<file path="src/rtl/button_pulse_conditioner.sv">
// Button front end: per-button two-flop synchroniser, debounce filter and
// press/auto-repeat FSM, with a conflict mask when both buttons are held.

module button_pulse_channel #(
  parameter int DEBOUNCE_CYCLES = 1000000,
  parameter int REPEAT_DELAY    = 50000000,
  parameter int REPEAT_PERIOD   = 25000000
) (
  input  logic clk,
  input  logic rst_n,
  input  logic btn,
  input  logic repeat_en,
  input  logic other_stable,
  output logic level,
  output logic pulse
);
  localparam int CW   = $clog2(DEBOUNCE_CYCLES);
  localparam int TMAX = (REPEAT_DELAY > REPEAT_PERIOD) ? REPEAT_DELAY : REPEAT_PERIOD;
  localparam int TW   = $clog2(TMAX);
  localparam logic [CW-1:0] CNT_LAST    = CW'(DEBOUNCE_CYCLES - 1);
  localparam logic [TW-1:0] DELAY_LAST  = TW'(REPEAT_DELAY - 1);
  localparam logic [TW-1:0] PERIOD_LAST = TW'(REPEAT_PERIOD - 1);

  typedef enum logic [1:0] {IDLE, HOLD, REPEAT} state_t;

  logic          s1, s2;
  logic          stable;
  logic [CW-1:0] cnt;
  logic [TW-1:0] timer;
  state_t        state;

  always_ff @(posedge clk or negedge rst_n) begin
    if (!rst_n) begin
      s1 <= 1'b0;
      s2 <= 1'b0;
    end else begin
      s1 <= btn;
      s2 <= s1;
    end
  end

  // Any return of s2 to the accepted value restarts the count.
  always_ff @(posedge clk or negedge rst_n) begin
    if (!rst_n) begin
      cnt    <= '0;
      stable <= 1'b0;
    end else if (s2 == stable) begin
      cnt <= '0;
    end else if (cnt == CNT_LAST) begin
      stable <= s2;
      cnt    <= '0;
    end else begin
      cnt <= cnt + 1'b1;
    end
  end

  // A pulse scheduled while the other button is also accepted is dropped,
  // but the state/timer advance exactly as if it had been emitted.
  always_ff @(posedge clk or negedge rst_n) begin
    if (!rst_n) begin
      state <= IDLE;
      timer <= '0;
      pulse <= 1'b0;
    end else begin
      pulse <= 1'b0;
      if (!stable) begin
        state <= IDLE;
        timer <= '0;
      end else begin
        case (state)
          IDLE: begin
            pulse <= !other_stable;
            timer <= '0;
            state <= HOLD;
          end
          HOLD: begin
            if (timer == DELAY_LAST) begin
              if (repeat_en) begin
                pulse <= !other_stable;
                timer <= '0;
                state <= REPEAT;
              end
            end else begin
              timer <= timer + 1'b1;
            end
          end
          REPEAT: begin
            if (!repeat_en) begin
              state <= HOLD;
              timer <= DELAY_LAST;
            end else if (timer == PERIOD_LAST) begin
              pulse <= !other_stable;
              timer <= '0;
            end else begin
              timer <= timer + 1'b1;
            end
          end
          default: begin
            state <= IDLE;
            timer <= '0;
          end
        endcase
      end
    end
  end

  assign level = stable;
endmodule

module button_pulse_conditioner #(
  parameter int DEBOUNCE_CYCLES = 1000000,
  parameter int REPEAT_DELAY    = 50000000,
  parameter int REPEAT_PERIOD   = 25000000
) (
  input  logic clk,
  input  logic rst_n,
  input  logic increase_btn,
  input  logic decrease_btn,
  input  logic repeat_en,
  output logic inc_pulse,
  output logic dec_pulse,
  output logic inc_level,
  output logic dec_level
);
  logic inc_pulse_q, dec_pulse_q;
  logic both_held;

  button_pulse_channel #(
    .DEBOUNCE_CYCLES(DEBOUNCE_CYCLES),
    .REPEAT_DELAY   (REPEAT_DELAY),
    .REPEAT_PERIOD  (REPEAT_PERIOD)
  ) u_inc (
    .clk         (clk),
    .rst_n       (rst_n),
    .btn         (increase_btn),
    .repeat_en   (repeat_en),
    .other_stable(dec_level),
    .level       (inc_level),
    .pulse       (inc_pulse_q)
  );

  button_pulse_channel #(
    .DEBOUNCE_CYCLES(DEBOUNCE_CYCLES),
    .REPEAT_DELAY   (REPEAT_DELAY),
    .REPEAT_PERIOD  (REPEAT_PERIOD)
  ) u_dec (
    .clk         (clk),
    .rst_n       (rst_n),
    .btn         (decrease_btn),
    .repeat_en   (repeat_en),
    .other_stable(inc_level),
    .level       (dec_level),
    .pulse       (dec_pulse_q)
  );

  // Also gate on the visible levels so no strobe appears in a both-held cycle.
  assign both_held = inc_level & dec_level;
  assign inc_pulse = inc_pulse_q & ~both_held;
  assign dec_pulse = dec_pulse_q & ~both_held;
endmodule

</file>
<file path="config.mk">
export PLATFORM = asap7
export DESIGN_NAME = button_pulse_conditioner
export DESIGN_NICKNAME = d
export VERILOG_FILES = /design/src/rtl/button_pulse_conditioner.sv
export SDC_FILE = /design/constraint.sdc
export NUM_CORES = 1
export LEC_CHECK = 0
export ABC_AREA = 1
export BUFFER_PORTS_ARGS = -buffer_cell BUFx2_ASAP7_75t_R
export CORE_UTILIZATION = 55
export CORNER = WC
export CTS_CLUSTER_DIAMETER = 10
export DETAILED_ROUTE_END_ITERATION = 7
export PLACE_DENSITY = 0.79
export SLEW_MARGIN = 40
export SYNTH_ARGS = -nofsm -noshare
export SYNTH_HDL_FRONTEND = slang
export SYNTH_SLANG_ARGS = --single-unit
export TNS_END_PERCENT = 20
</file>
<file path="constraint.sdc">
# times in ps, capacitances in fF
create_clock -name clk -period 520 [get_ports clk]
set_clock_uncertainty 10 [all_clocks]
set_input_delay 78 -clock clk [delete_from_list [all_inputs] [get_ports clk]]
set_output_delay 78 -clock clk [all_outputs]
set_load 2 [all_outputs]
</file>
* Yosys cells after proc, flatten, opt, wreduce, memory -nomap -nowiden
Index checks and enable logic that the tools add are counted.
** Storage, ports and cells
- Word-level logic and storage cells :: 87
- Output and inout port bits :: 4
- Memory bits (writable) :: 0
- Input port bits :: 5
- Memories kept :: 0
- Register bits after elaboration :: 104
- Memory bits (read-only) :: 0
- Latch bits :: 0
** Cells by class
- Add/sub/neg operators :: 4
- Div/mod/pow operators :: 0
- Bitwise gates (word level) :: 6
- $mul :: 0
- $lt $le $gt $ge :: 0
- Mux-type cells :: 35
- Eq/ne operators :: 20
- Reduce and logical (&&, ||, !) cells :: 8
- Shift-type cells :: 0
** Operators by type and width (number)
- two-way mux 26 bit :: 9
- one-hot mux 26 bit (2 select lines) :: 2
- two-way mux 20 bit :: 4
- adder 26 x 1 -> 26 bit, second input constant :: 2
- == test 26 x 25 -> 1 bit, second input constant :: 2
- == test 26 bit, second input constant :: 2
- adder 20 x 1 -> 20 bit, second input constant :: 2
- == test 20 bit, second input constant :: 2
- inequality test 3 bit, second input constant :: 6
- two-way mux 2 bit :: 6
- one-hot mux 2 bit (3 select lines) :: 2
- two-way mux 1 bit :: 10
- inequality test 4 bit, second input constant :: 2
- one-hot mux 1 bit (3 select lines) :: 2
- AND reduction 3 bit :: 2
- == test 2 x 1 -> 1 bit, second input constant :: 2
- == test 2 bit, second input constant :: 2
- logical NOT 2 bit :: 2
- AND reduction 2 bit :: 2
- bitwise AND 1 bit :: 3
- NOT 1 bit :: 3
- == test 1 bit :: 2
- logical NOT 1 bit :: 2

* Depth between registers and ports, before layout
Gate-level depths: netlist of run 1.
- Depth after elaboration :: 5
- Mapped depth :: 11
- Gate-level depth less buffers :: 10

* By module
From an unflattened synthesis of run 1, not the netlist that was laid out.
** Second synthesis, totals
- Cell total of the unflattened synthesis :: 768
- Area total of the unflattened synthesis :: 102.337 um^2
** Modules (own cells, without submodules)
- button_pulse_channel at u_dec :: cells each 387, instances 1, area each 52.138 um^2
- button_pulse_channel at u_inc :: cells each 377, instances 1, area each 49.849 um^2
- button_pulse_conditioner :: cells each 4, instances 1, area each 0.350 um^2

* Least setup slack after synthesis of run 1
OpenSTA, ideal clock, no wires.
- Path kind :: register to register
- From :: register u_inc.timer[0]
- To :: register u_inc.timer[12]
- Data required time :: 470.8 ps
- Arrival time :: 420.3 ps
- Path slack :: 50.5 ps
- Setup time :: 39.2 ps
- Cell stages (with the launch flop) :: 10
- Cell sequence :: DFFASRHQNx1 NOR3x2 NAND2x2 INVx4 NAND2x2 OAI21x1 OAI21x1 BUFx6f AOI21x1 OAI21x1
** On the way
- Cells in the longest elaborated chain, start to end :: 5
- Elaborated cells between the ends (all ways) :: 9
- Classes of those cells :: add/sub (1); eq/ne (3); mux (5)
** RTL lines
- start: declaration :: RTL line 29 : logic [TW-1:0] timer;
- start signal: assignment :: RTL line 84 : timer <= timer + 1'b1;
- start signal: assignment :: RTL line 95 : timer <= timer + 1'b1;
- adder 26 x 1 -> 26 bit or == test 26 x 25 -> 1 bit (tied branches) :: RTL line 84, 95, 91
- two-way mux 26 bit :: RTL line 91 : end else if (timer == PERIOD_LAST) begin
- two-way mux 26 bit :: RTL line 88 : if (!repeat_en) begin
- one-hot mux 26 bit (2 select lines) :: RTL line 70 : case (state)
- two-way mux 26 bit :: RTL line 66 : if (!stable) begin
Parallel ways exist; a longest one is shown, timed or not.
A chain may end at the register's enable or synchronous reset.

* Final worst setup path of run 1
- From :: register u_inc.stable, in the netlist u_inc.level
- To :: output dec_pulse
** On the way
- Cells in the longest elaborated chain, start to end :: 3
** RTL lines
- start: declaration :: RTL line 27 : logic stable;
- start signal: assignment :: RTL line 46 : stable <= 1'b0;
- start signal: assignment :: RTL line 50 : stable <= s2;
- bitwise AND 1 bit :: RTL line 157 : assign both_held = inc_level & dec_level;
- NOT 1 bit :: RTL line 159 : assign dec_pulse = dec_pulse_q & ~both_held;
- bitwise AND 1 bit :: RTL line 159
- end: declaration :: RTL line 121 : output logic dec_pulse,
No other way between the ends.

==> out/results.ini, run 1 <==
[run_status]
status = complete, no violations

[worst_setup_path]
start_kind = flip-flop
required_ps = 432
critPathArrivalTime_ps = 409
critPathKind = flip-flop to output port
reg2reg_slack_ps = 25
r2r_start = u_dec.timer[24]$_DFFE_PN0P_
rr_endpoint = u_dec.timer[2]$_DFFE_PN0P_
path_max_fanout = 20
rr_worst_depth = 10
endpoint_kind = output port

[clock_tree]
tritoncts.num_buffers = 9
clock_sinks = 104
h-tree-depth = 3
cts_buffer_depth = 2
clk_latency_ps = 103
cts.clk_slew.worst_paths_ps = 51
cts_root_buffer = BUFx4
cts_tree = built

[logic_synthesis]
ys_ff_latch = 104
synth_area_um2 = 106
ys.flop_type = DFFASRHQNx1
async_reset_ff_share_pct = 100
ys_seq_area_share_pct = 37.4
ys_warn_count = 1
yosysUniqueCellTypes = 30
syn_inst = 789
syn_avg_cell_area_um2 = 0.134

[floorplan]
top_level_ports = 9
core_um2 = 190
die_w_um = 15.9
rows = 51
start_util_pct = 55.4
fp.dieArea_um2 = 251
fp.dieH_um = 15.9

[sta]
drv_slew = 0
min_period_ps = 497
slew_headroom_pct = 45.1
hold_viol_final = 0
hold_slack_ps = 12.0
fin_setup_tns_ps = 0
fin_crit_sh_pct = 95.6
setup_viol = 0
rsz0062_at_grt = no
clock.fmax_ghz = 2.01
worst_pin_slew_ps = 176

[routing]
viasPerCell = 6.56
antenna_left = 0
dr.pass1.iters = 4
wl_per_cell_um = 1.67
drt_iter0_markers = 131
drc = 0
vias = 6896
wl_um = 1750

[grt]
grt_pass1_vias = 6172
grt_usage_pct = 8.87
grt_max_degree = 61
overflow = 0
grt_pass1_wl_um = 2890

[layout]
num-nets-final = 949
layout-drive-gt1-share_pct = 21.0
layout_commonest_cell = NOR2x1
n_fill_cell = 966
final_cell_mix = 121 x NOR2x1, 104 x DFFASRHQNx1, 104 x TIEHIx1
diodes = 0
synthToLayoutAreaGrowth_pct = 12.7

[pwr]
leakagePower_uw = 1.25
pwr_density_cell_nw_per_um2 = 1910
ir_drop_mv = 1.13

[min_path]
min_from = increase_btn
hold_path_class = primary input to flip-flop
hold_path_depth = 3
hold_end = u_inc.s1$_DFF_PN0_

[place]
dp_hpwl_um = 1340
gp_congestion = 0.551
port_buffers = 8

[flow_run]
cap_violations = 0

power by group:
part           leakage, uW  switching, uW  total (uW)  internal, uW
Sequential           0.191          0.900         104           103
Clock               0.0303           72.7         107          33.9
Combinational         1.03           11.0        16.1          3.98
kinds of logic (layout without fill, tap and decap cells):
| group | after synthesis | after routing | synth area share, % |
|---|---|---|---|
| AND/OR/NAND/NOR | 389 | 389 | 36.1 |
| AO/OA/AOI/OAI | 136 | 136 | 14.6 |
| buffers and inverters | 121 | 178 | 6.16 |
| flip-flops | 104 | 104 | 37.4 |
| XOR/XNOR | 38 | 38 | 5.78 |
| other | 1 | 104 | 0.0414 |
cell type report:
type	instances	area, um^2	area share, %
clock inverter	7	1.44	1.21
tie	104	4.55	3.82
timing repair buffer	67	5.83	4.90
inverter	95	4.26	3.58
clock buffer	9	0.919	0.772
multi-input combinational	563	59.6	50.1
tap	102	2.97	2.50
sequential	104	39.4	33.1
stage by stage:
| step | setup slack [ps] | power, uW | area (um^2) | std cells | util (%) |
|---|---|---|---|---|---|
| 2_1_floorplan | 50.5 | 117 | 110 | 892 | - |
| 3_3_place_gp | 23.7 | 122 | 114 | 1009 | 59.9 |
| 3_5_place_dp | 16.2 | 122 | 114 | 1012 | 60.0 |
| 4_1_cts | 7.00 | 227 | 117 | 1033 | 61.4 |
| 5_1_grt | 1.69 | 235 | 119 | 1051 | 62.5 |
| 6_report | 23.0 | 227 | 119 | 1051 | 62.5 |
critical path, stage by stage, from the launching register on:
cell	delay [ps]
DFFASRHQNx1	107
BUFx4	81
INVx2	51
AOI21x1	25
BUFx2	41
what timing repair did:
item | 4_1_cts | 5_1_grt
setup buffers | 0 | 12
gates resized for setup | 1 | 1
endpoints found under the hold margin | 60 | 2
gates cloned | 0 | 0
endpoints found under the setup margin | 2 | 10
hold buffers | 5 | 2
sequential cells by signal, indices dropped and copies added, names as in the netlist:
| register | cells |
|---|---|
| u_dec.timer | 26 |
| u_inc.timer | 26 |
| u_dec.cnt | 20 |
| u_inc.cnt | 20 |
| u_dec.state | 2 |
| u_inc.state | 2 |
| u_dec.level | 1 |
| u_dec.pulse | 1 |
| u_dec.s1 | 1 |
| u_dec.s2 | 1 |
| u_inc.level | 1 |
| u_inc.pulse | 1 |
| u_inc.s1 | 1 |
| u_inc.s2 | 1 |
cells in the mapped netlist (9+ instances only):
cell type / n / area [um^2]
NOR3x1: 17 / 2.73
AND4x1: 16 / 1.63
OA21x2: 9 / 0.919
AND3x1: 51 / 4.46
NOR2x1: 121 / 10.6
BUFx3: 10 / 0.875
XOR2x2: 30 / 4.81
INVx1: 91 / 3.98
NAND2x1: 89 / 7.79
NAND3x1: 17 / 2.73
OR3x1: 11 / 0.962
AO21x1: 13 / 1.14
DFFASRHQNx1: 104 / 39.4
AND2x2: 47 / 4.11
OAI21x1: 54 / 6.30
BUFx2: 12 / 0.875
AOI21x1: 59 / 6.88
per-layer routing:
metal / routed length [um] / global-route usage (%)
M5: 16 / 1.47
M6: 0 / 0
M7: 0 / 0
M4: 163 / 1.89
M2: 693 / 21.9
M3: 876 / 18.0
how the worst max path moves through the flow:
stage                                start                     endpoint  slack, ps  cells after the start
2_1_floorplan   u_inc.timer[0]$_DFFE_PN0P_  u_inc.timer[12]$_DFFE_PN0P_         50                      9
3_3_place_gp    u_dec.timer[0]$_DFFE_PN0P_   u_dec.timer[2]$_DFFE_PN0P_         24                      8
3_5_place_dp   u_dec.timer[11]$_DFFE_PN0P_  u_dec.timer[17]$_DFFE_PN0P_         16                     11
4_1_cts         u_dec.timer[3]$_DFFE_PN0P_  u_dec.timer[17]$_DFFE_PN0P_          7                     10
5_1_grt            u_inc.level$_DFFE_PN0P_                    dec_pulse          2                      4
6_report           u_inc.level$_DFFE_PN0P_                    dec_pulse         23                      4
No activity file was read; power rests on OpenSTA's default activity.
==> inputs of run 2 (changes only) <==
--- a/config.mk
+++ b/config.mk
@@ -6,7 +6,7 @@
 export NUM_CORES = 1
 export LEC_CHECK = 0
 export ABC_AREA = 1
-export BUFFER_PORTS_ARGS = -buffer_cell BUFx2_ASAP7_75t_R
+export BUFFER_PORTS_ARGS = -buffer_cell BUFx4_ASAP7_75t_R
 export CORE_UTILIZATION = 55
 export CORNER = WC
 export CTS_CLUSTER_DIAMETER = 10
==> run 2 against run 1 <==
Net effect:
- global-route usage is essentially flat
- flip-flop and latch count is the same
- critical path depth grew 7
- die area is the same
- clock power is essentially flat
==> out/results.ini, run 2 (synthesis results as in run 1) <==
[place]
dp_hpwl_um = 1330  ; was 1340 um
dp.cells = 1014  ; was 1012
gp_congestion = 0.550  ; was 0.551
port_buffers = 8  ; unchanged

[routing]
wl_per_cell_um = 1.68  ; was 1.67 um
dr.pass1.iters = 3  ; was 4
wl_m2_um = 701  ; was 693 um
viasPerCell = 6.51  ; was 6.56
dr_wl_m4_um = 148  ; was 163 um
vias = 6869  ; was 6896
drc = 0  ; unchanged
antenna_left = 0  ; unchanged
drt_iter0_markers = 88  ; was 131
wl_m3_um = 897  ; was 876 um
wl_um = 1770  ; was 1750 um

[worst_setup_path]
required_ps = 577  ; was 432 ps
endpoint_kind = flip-flop  ; was output port
critPathArrivalTime_ps = 560  ; was 409 ps
path_max_fanout = 5  ; was 20
start_kind = flip-flop  ; unchanged
critPathKind = flip-flop to flip-flop  ; was flip-flop to output port

[pwr]
ir_drop_mv = 1.42  ; was 1.13 mV
leakagePower_uw = 1.28  ; was 1.25 uW
pwr_density_cell_nw_per_um2 = 1910  ; about the same

[flow_run]
cap_violations = 0  ; unchanged

[floorplan]
fp.dieArea_um2 = 251  ; unchanged
core_um2 = 190  ; unchanged
die_w_um = 15.9  ; unchanged
fp.dieH_um = 15.9  ; unchanged
start_util_pct = 55.4  ; unchanged
rows = 51  ; unchanged
top_level_ports = 9  ; unchanged

[sta]
worst_pin_slew_ps = 158  ; was 176 ps
setup_viol = 0  ; unchanged
rsz0062_at_grt = no  ; unchanged
fin_crit_sh_pct = 96.7  ; was 95.6%
hold_slack_ps = 25.6  ; was 12.0 ps
drv_slew = 0  ; unchanged
min_period_ps = 503  ; was 497 ps
slew_headroom_pct = 50.8  ; was 45.1%
fin_setup_tns_ps = 0  ; unchanged
clock.fmax_ghz = 1.99  ; was 2.01 GHz
hold_viol_final = 0  ; unchanged

[grt]
grt_max_degree = 51  ; was 61
grt_pass1_wl_um = 2900  ; was 2890 um
grt_pass1_vias = 6207  ; was 6172
overflow = 0  ; unchanged
grt_usage_pct = 8.89  ; was 8.87%

[layout]
final_cell_mix = 121 x NOR2x1, 104 x DFFASRHQNx1, 104 x TIEHIx1  ; unchanged
diodes = 0  ; unchanged
layout-drive-gt1-share_pct = 21.2  ; was 21.0%
top_regs = u_dec.timer (26), u_inc.timer (26)  ; unchanged
n_fill_cell = 1003  ; was 966
layout_commonest_cell = NOR2x1  ; unchanged
num-nets-final = 953  ; was 949
synthToLayoutAreaGrowth_pct = 13.1  ; was 12.7%
layoutNonFillerInstCount = 1055  ; was 1051

[clock_tree]
cts_root_buffer = BUFx4  ; unchanged
cts_buffer_depth = 2  ; unchanged
h-tree-depth = 3  ; unchanged
clock_sinks = 104  ; unchanged
tritoncts.num_buffers = 9  ; unchanged
cts_tree = built  ; unchanged
cts_resized = 0  ; was 1
cts.clk_slew.worst_paths_ps = 48  ; was 51 ps
clk_latency_ps = 100  ; was 103 ps

[run_status]
status = complete, no violations  ; unchanged

[min_path]
hold_path_class = primary input to asynchronous set/reset pin  ; was primary input to flip-flop

[run 2: cell type report]
type	instances	area [um^2]	share of cell area, %
Multi-Input combinational cell	563	59.6	49.9
Sequential cell	104	39.4	33.0
Timing Repair Buffer	71	6.58	5.51
Tie cell	104	4.55	3.81
Inverter	95	4.24	3.55
Tap cell	102	2.97	2.49
Clock buffer	11	1.30	1.09
Clock inverter	5	0.758	0.635
[run 2: power by group]
part	switching (uW)	leakage (uW)	internal, uW	total [uW]
registers	0.896	0.191	103	104
clock network	66.5	0.0321	41.6	108
logic	11.1	1.06	4.03	16.2
total	78.5	1.28	149	229
[run 2: critical path, stage by stage (launching register included)]
cell	delay, ps
DFFASRHQNx1	131
INVx1	31
NOR2x1	26
NAND2x1	31
NOR2x1	21
NAND2x1	24
OAI21x1	34
OAI21x1	34
BUFx3	47
BUFx3	40
AOI21x1	19
OAI21x1	20
[run 2: per-layer routing]
| metal | share of wire [%] | GRT usage [%] |
|---|---|---|
| M7 | 0 | 0 |
| M6 | 0 | 0 |
| M2 | 40 | 22.2 |
| M4 | 8.3 | 1.42 |
| M3 | 51 | 17.8 |
| M5 | 1.5 | 2.13 |
[run 2: final timing paths]
| kind | cells past startpoint | slack (ps) | end | startpoint |
|---|---|---|---|---|
| worst max-delay path | 11 | 17 | u_dec.timer[4]$_DFFE_PN0P_ | u_dec.timer[10]$_DFFE_PN0P_ |
| worst min-delay path | 4 | 26 | u_dec.cnt[15]$_DFF_PN0_ | rst_n |
| worst max register to register | 11 | 17 | u_dec.timer[4]$_DFFE_PN0P_ | u_dec.timer[10]$_DFFE_PN0P_ |
| worst min register to register | 1 | 57 | u_dec.s2$_DFF_PN0_ | u_dec.s1$_DFF_PN0_ |
| max in group asynchronous | 7 | 302 | u_inc.timer[2]$_DFFE_PN0P_ | rst_n |
| min in group clk | 3 | 27 | u_dec.s1$_DFF_PN0_ | decrease_btn |
[run 2: through the flow]
stage | util [%] | total power [uW] | cell area (um^2) | setup WS [ps]
5_1_grt | 62.7 | 237 | 119 | 5.69
4_1_cts | 61.5 | 229 | 117 | 1.34
3_5_place_dp | 60.2 | 122 | 115 | 11.5
6_report | 62.7 | 229 | 119 | 17.3
2_1_floorplan | - | 117 | 110 | 50.5
3_3_place_gp | 60.1 | 122 | 114 | 24.4
[run 2: timing repair]
action	in CTS	in global routing
endpoints found under the setup margin	0	10
hold buffers	5	2
hold endpoints to repair	32	4
setup buffers	0	12
==> inputs of run 3 (changes only) <==
--- a/config.mk
+++ b/config.mk
@@ -11,7 +11,7 @@
 export CORNER = WC
 export CTS_CLUSTER_DIAMETER = 10
 export DETAILED_ROUTE_END_ITERATION = 7
-export PLACE_DENSITY = 0.79
+export PLACE_DENSITY = 0.73
 export SLEW_MARGIN = 40
 export SYNTH_ARGS = -nofsm -noshare
 export SYNTH_HDL_FRONTEND = slang
==> run 3 against run 2 <==
Net effect:
- sequential power about the same
- total power decreased by 3.8%
- fmax up 0.57%
- critical path depth down 2
- cell area is 1.1% lower
- critical path type unchanged
- clock-buffer cell count unchanged
- combinational power hardly changed
==> out/results.ini, run 3 (synthesis results as in run 1) <==
[sta]
fin_setup_tns_ps = 0  ; unchanged
min_period_ps = 500  ; was 503 ps
clock.fmax_ghz = 2.00  ; was 1.99 GHz
worst_pin_slew_ps = 143  ; was 158 ps
hold_viol_final = 0  ; unchanged
slew_headroom_pct = 55.4  ; was 50.8%
rsz0062_at_grt = no  ; unchanged
setup_viol = 0  ; unchanged
drv_slew = 0  ; unchanged
fin_crit_sh_pct = 96.1  ; was 96.7%

[layout]
diodes = 0  ; unchanged
num-nets-final = 942  ; was 953
layout_commonest_cell = NOR2x1  ; unchanged
final_cell_mix = 121 x NOR2x1, 104 x DFFASRHQNx1, 104 x TIEHIx1  ; unchanged
layout-drive-gt1-share_pct = 20.4  ; was 21.2%
synthToLayoutAreaGrowth_pct = 11.9  ; was 13.1%
top_regs = u_dec.timer (26), u_inc.timer (26)  ; unchanged

[grt]
top_usage_layer = M2  ; unchanged
gr-usage-m3_pct = 18.7  ; was 17.8%
grt_max_degree = 31  ; was 51
grt_pass1_vias = 6517  ; was 6207
m4_usage_pct = 1.27  ; was 1.42%
use_m2_pct = 23.5  ; was 22.2%
grt_pass1_wl_um = 3050  ; was 2900 um
grt_usage_pct = 9.34  ; was 8.89%
overflow = 0  ; unchanged

[worst_setup_path]
critPathArrivalTime_ps = 557  ; was 560 ps
reg2reg_slack_ps = 20  ; was 17 ps
path_max_fanout = 8  ; was 5
start_kind = flip-flop  ; unchanged
endpoint_kind = flip-flop  ; unchanged
crit_start = u_dec.timer[7]$_DFFE_PN0P_  ; was u_dec.timer[10]$_DFFE_PN0P_
critPathKind = flip-flop to flip-flop  ; unchanged
r2r_start = u_dec.timer[7]$_DFFE_PN0P_  ; was u_dec.timer[10]$_DFFE_PN0P_
required_ps = 577  ; about the same
rr_worst_depth = 9  ; was 11

[floorplan]
top_level_ports = 9  ; unchanged
die_w_um = 15.9  ; unchanged
start_util_pct = 55.4  ; unchanged
fp.dieH_um = 15.9  ; unchanged
core_um2 = 190  ; unchanged
rows = 51  ; unchanged
fp.dieArea_um2 = 251  ; unchanged

[clock_tree]
cts_buffer_depth = 2  ; unchanged
h-tree-depth = 3  ; unchanged
cts_root_buffer = BUFx4  ; unchanged
cts_tree = built  ; unchanged
clk_latency_ps = 101  ; was 100 ps
tritoncts.num_buffers = 9  ; unchanged
cts.clk_slew.worst_paths_ps = 49  ; was 48 ps
clock_sinks = 104  ; unchanged

[pwr]
ir_drop_mv = 1.00  ; was 1.42 mV
total_power_uw = 220  ; was 229 uW
leakagePower_uw = 1.24  ; was 1.28 uW
pwr_density_cell_nw_per_um2 = 1860  ; was 1910 nW/um^2

[flow_run]
cap_violations = 0  ; unchanged

[min_path]
hold_path_class = primary input to asynchronous set/reset pin  ; unchanged

[routing]
viasPerCell = 6.68  ; was 6.51
drt_iter0_markers = 137  ; was 88
dr.pass1.iters = 3  ; unchanged
wl_per_cell_um = 1.75  ; was 1.68 um
antenna_left = 0  ; unchanged
drc = 0  ; unchanged
wl_um = 1830  ; was 1770 um
vias = 6978  ; was 6869

[place]
gp_congestion = 0.589  ; was 0.550
dp_hpwl_um = 1400  ; was 1330 um
port_buffers = 8  ; unchanged

[run_status]
status = complete, no violations  ; unchanged

## run 3: cell types whose count changed in the layout (fill, tap and decap cells not counted)
| cell | delta |
|---|---|
| INVx1 | -1 |
| BUFx12f | +1 |
| INVx5 | +1 |
| BUFx6f | -4 |
| INVx2 | +1 |
| INVx4 | +1 |
| INVx8 | -1 |
| BUFx10 | -1 |
| BUFx16f | -1 |
| INVx6 | -1 |
| BUFx2 | -6 |
## run 3: layout make-up
type / instances / area (um^2)
clock buffer: 11 / 1.17
clock inverter: 5 / 0.685
fill: 982 / 72.3
inverter: 95 / 4.26
multi-input combinational: 563 / 59.6
sequential: 104 / 39.4
tap: 102 / 2.97
tie: 104 / 4.55
timing repair buffer: 60 / 5.42
## run 3: worst paths after layout
kind,to
min,u_dec.timer[15]$_DFFE_PN0P_
max,u_dec.timer[5]$_DFFE_PN0P_
min reg2reg,u_dec.s2$_DFF_PN0_
max reg2reg,u_dec.timer[5]$_DFFE_PN0P_
min in group clk,u_dec.s1$_DFF_PN0_
max in group asynchronous,u_inc.cnt[6]$_DFF_PN0_
## run 3: power breakdown
part           switching, uW  total (uW)  internal [uW]  leakage [uW]
sequential             0.918         104            103         0.191
combinational           11.2        16.0           3.81          1.03
clock                   63.9        99.7           35.7        0.0270
## run 3: critical path: stages, from the launching register on
cell and delay, ps:
DFFASRHQNx1 119, INVx1 51, NOR2x1 33, AND3x1 41, AND2x2 30, AND3x1 49
NAND2x2 31, BUFx6f 44, BUFx6f 38, OAI21x1 14
## run 3: routing by layer
metal | up-vias | wire length (um) | part of all wire, %
M7 | - | 0 | 0
M6 | 0 | 0 | 0
M5 | 0 | 26 | 1.4
M4 | 21 | 134 | 7.3
M3 | 332 | 934 | 51
M2 | 3914 | 731 | 40
M1 | 2711 | - | -
## run 3: per-stage QoR
| stage | utilization, % | cells | worst slack [ps] | cell area, um^2 | hold WS, ps |
|---|---|---|---|---|---|
| 6_report | 62.0 | 1044 | 20.1 | 118 | 15.5 |
| 4_1_cts | 61.4 | 1031 | 14.3 | 117 | 13.4 |
| 2_1_floorplan | - | 892 | 50.5 | 110 | 39.8 |
| 3_3_place_gp | 59.7 | 1004 | 29.7 | 114 | 57.9 |
| 3_5_place_dp | 60.1 | 1009 | 22.3 | 114 | 58.6 |
| 5_1_grt | 62.0 | 1044 | 3.92 | 118 | 7.97 |
## run 3: what timing repair did
action	in CTS	in global routing
gates resized for setup	0	1
endpoints found under the hold margin	13	0
setup endpoints to repair	0	12
setup buffers	0	9
hold buffers	6	0
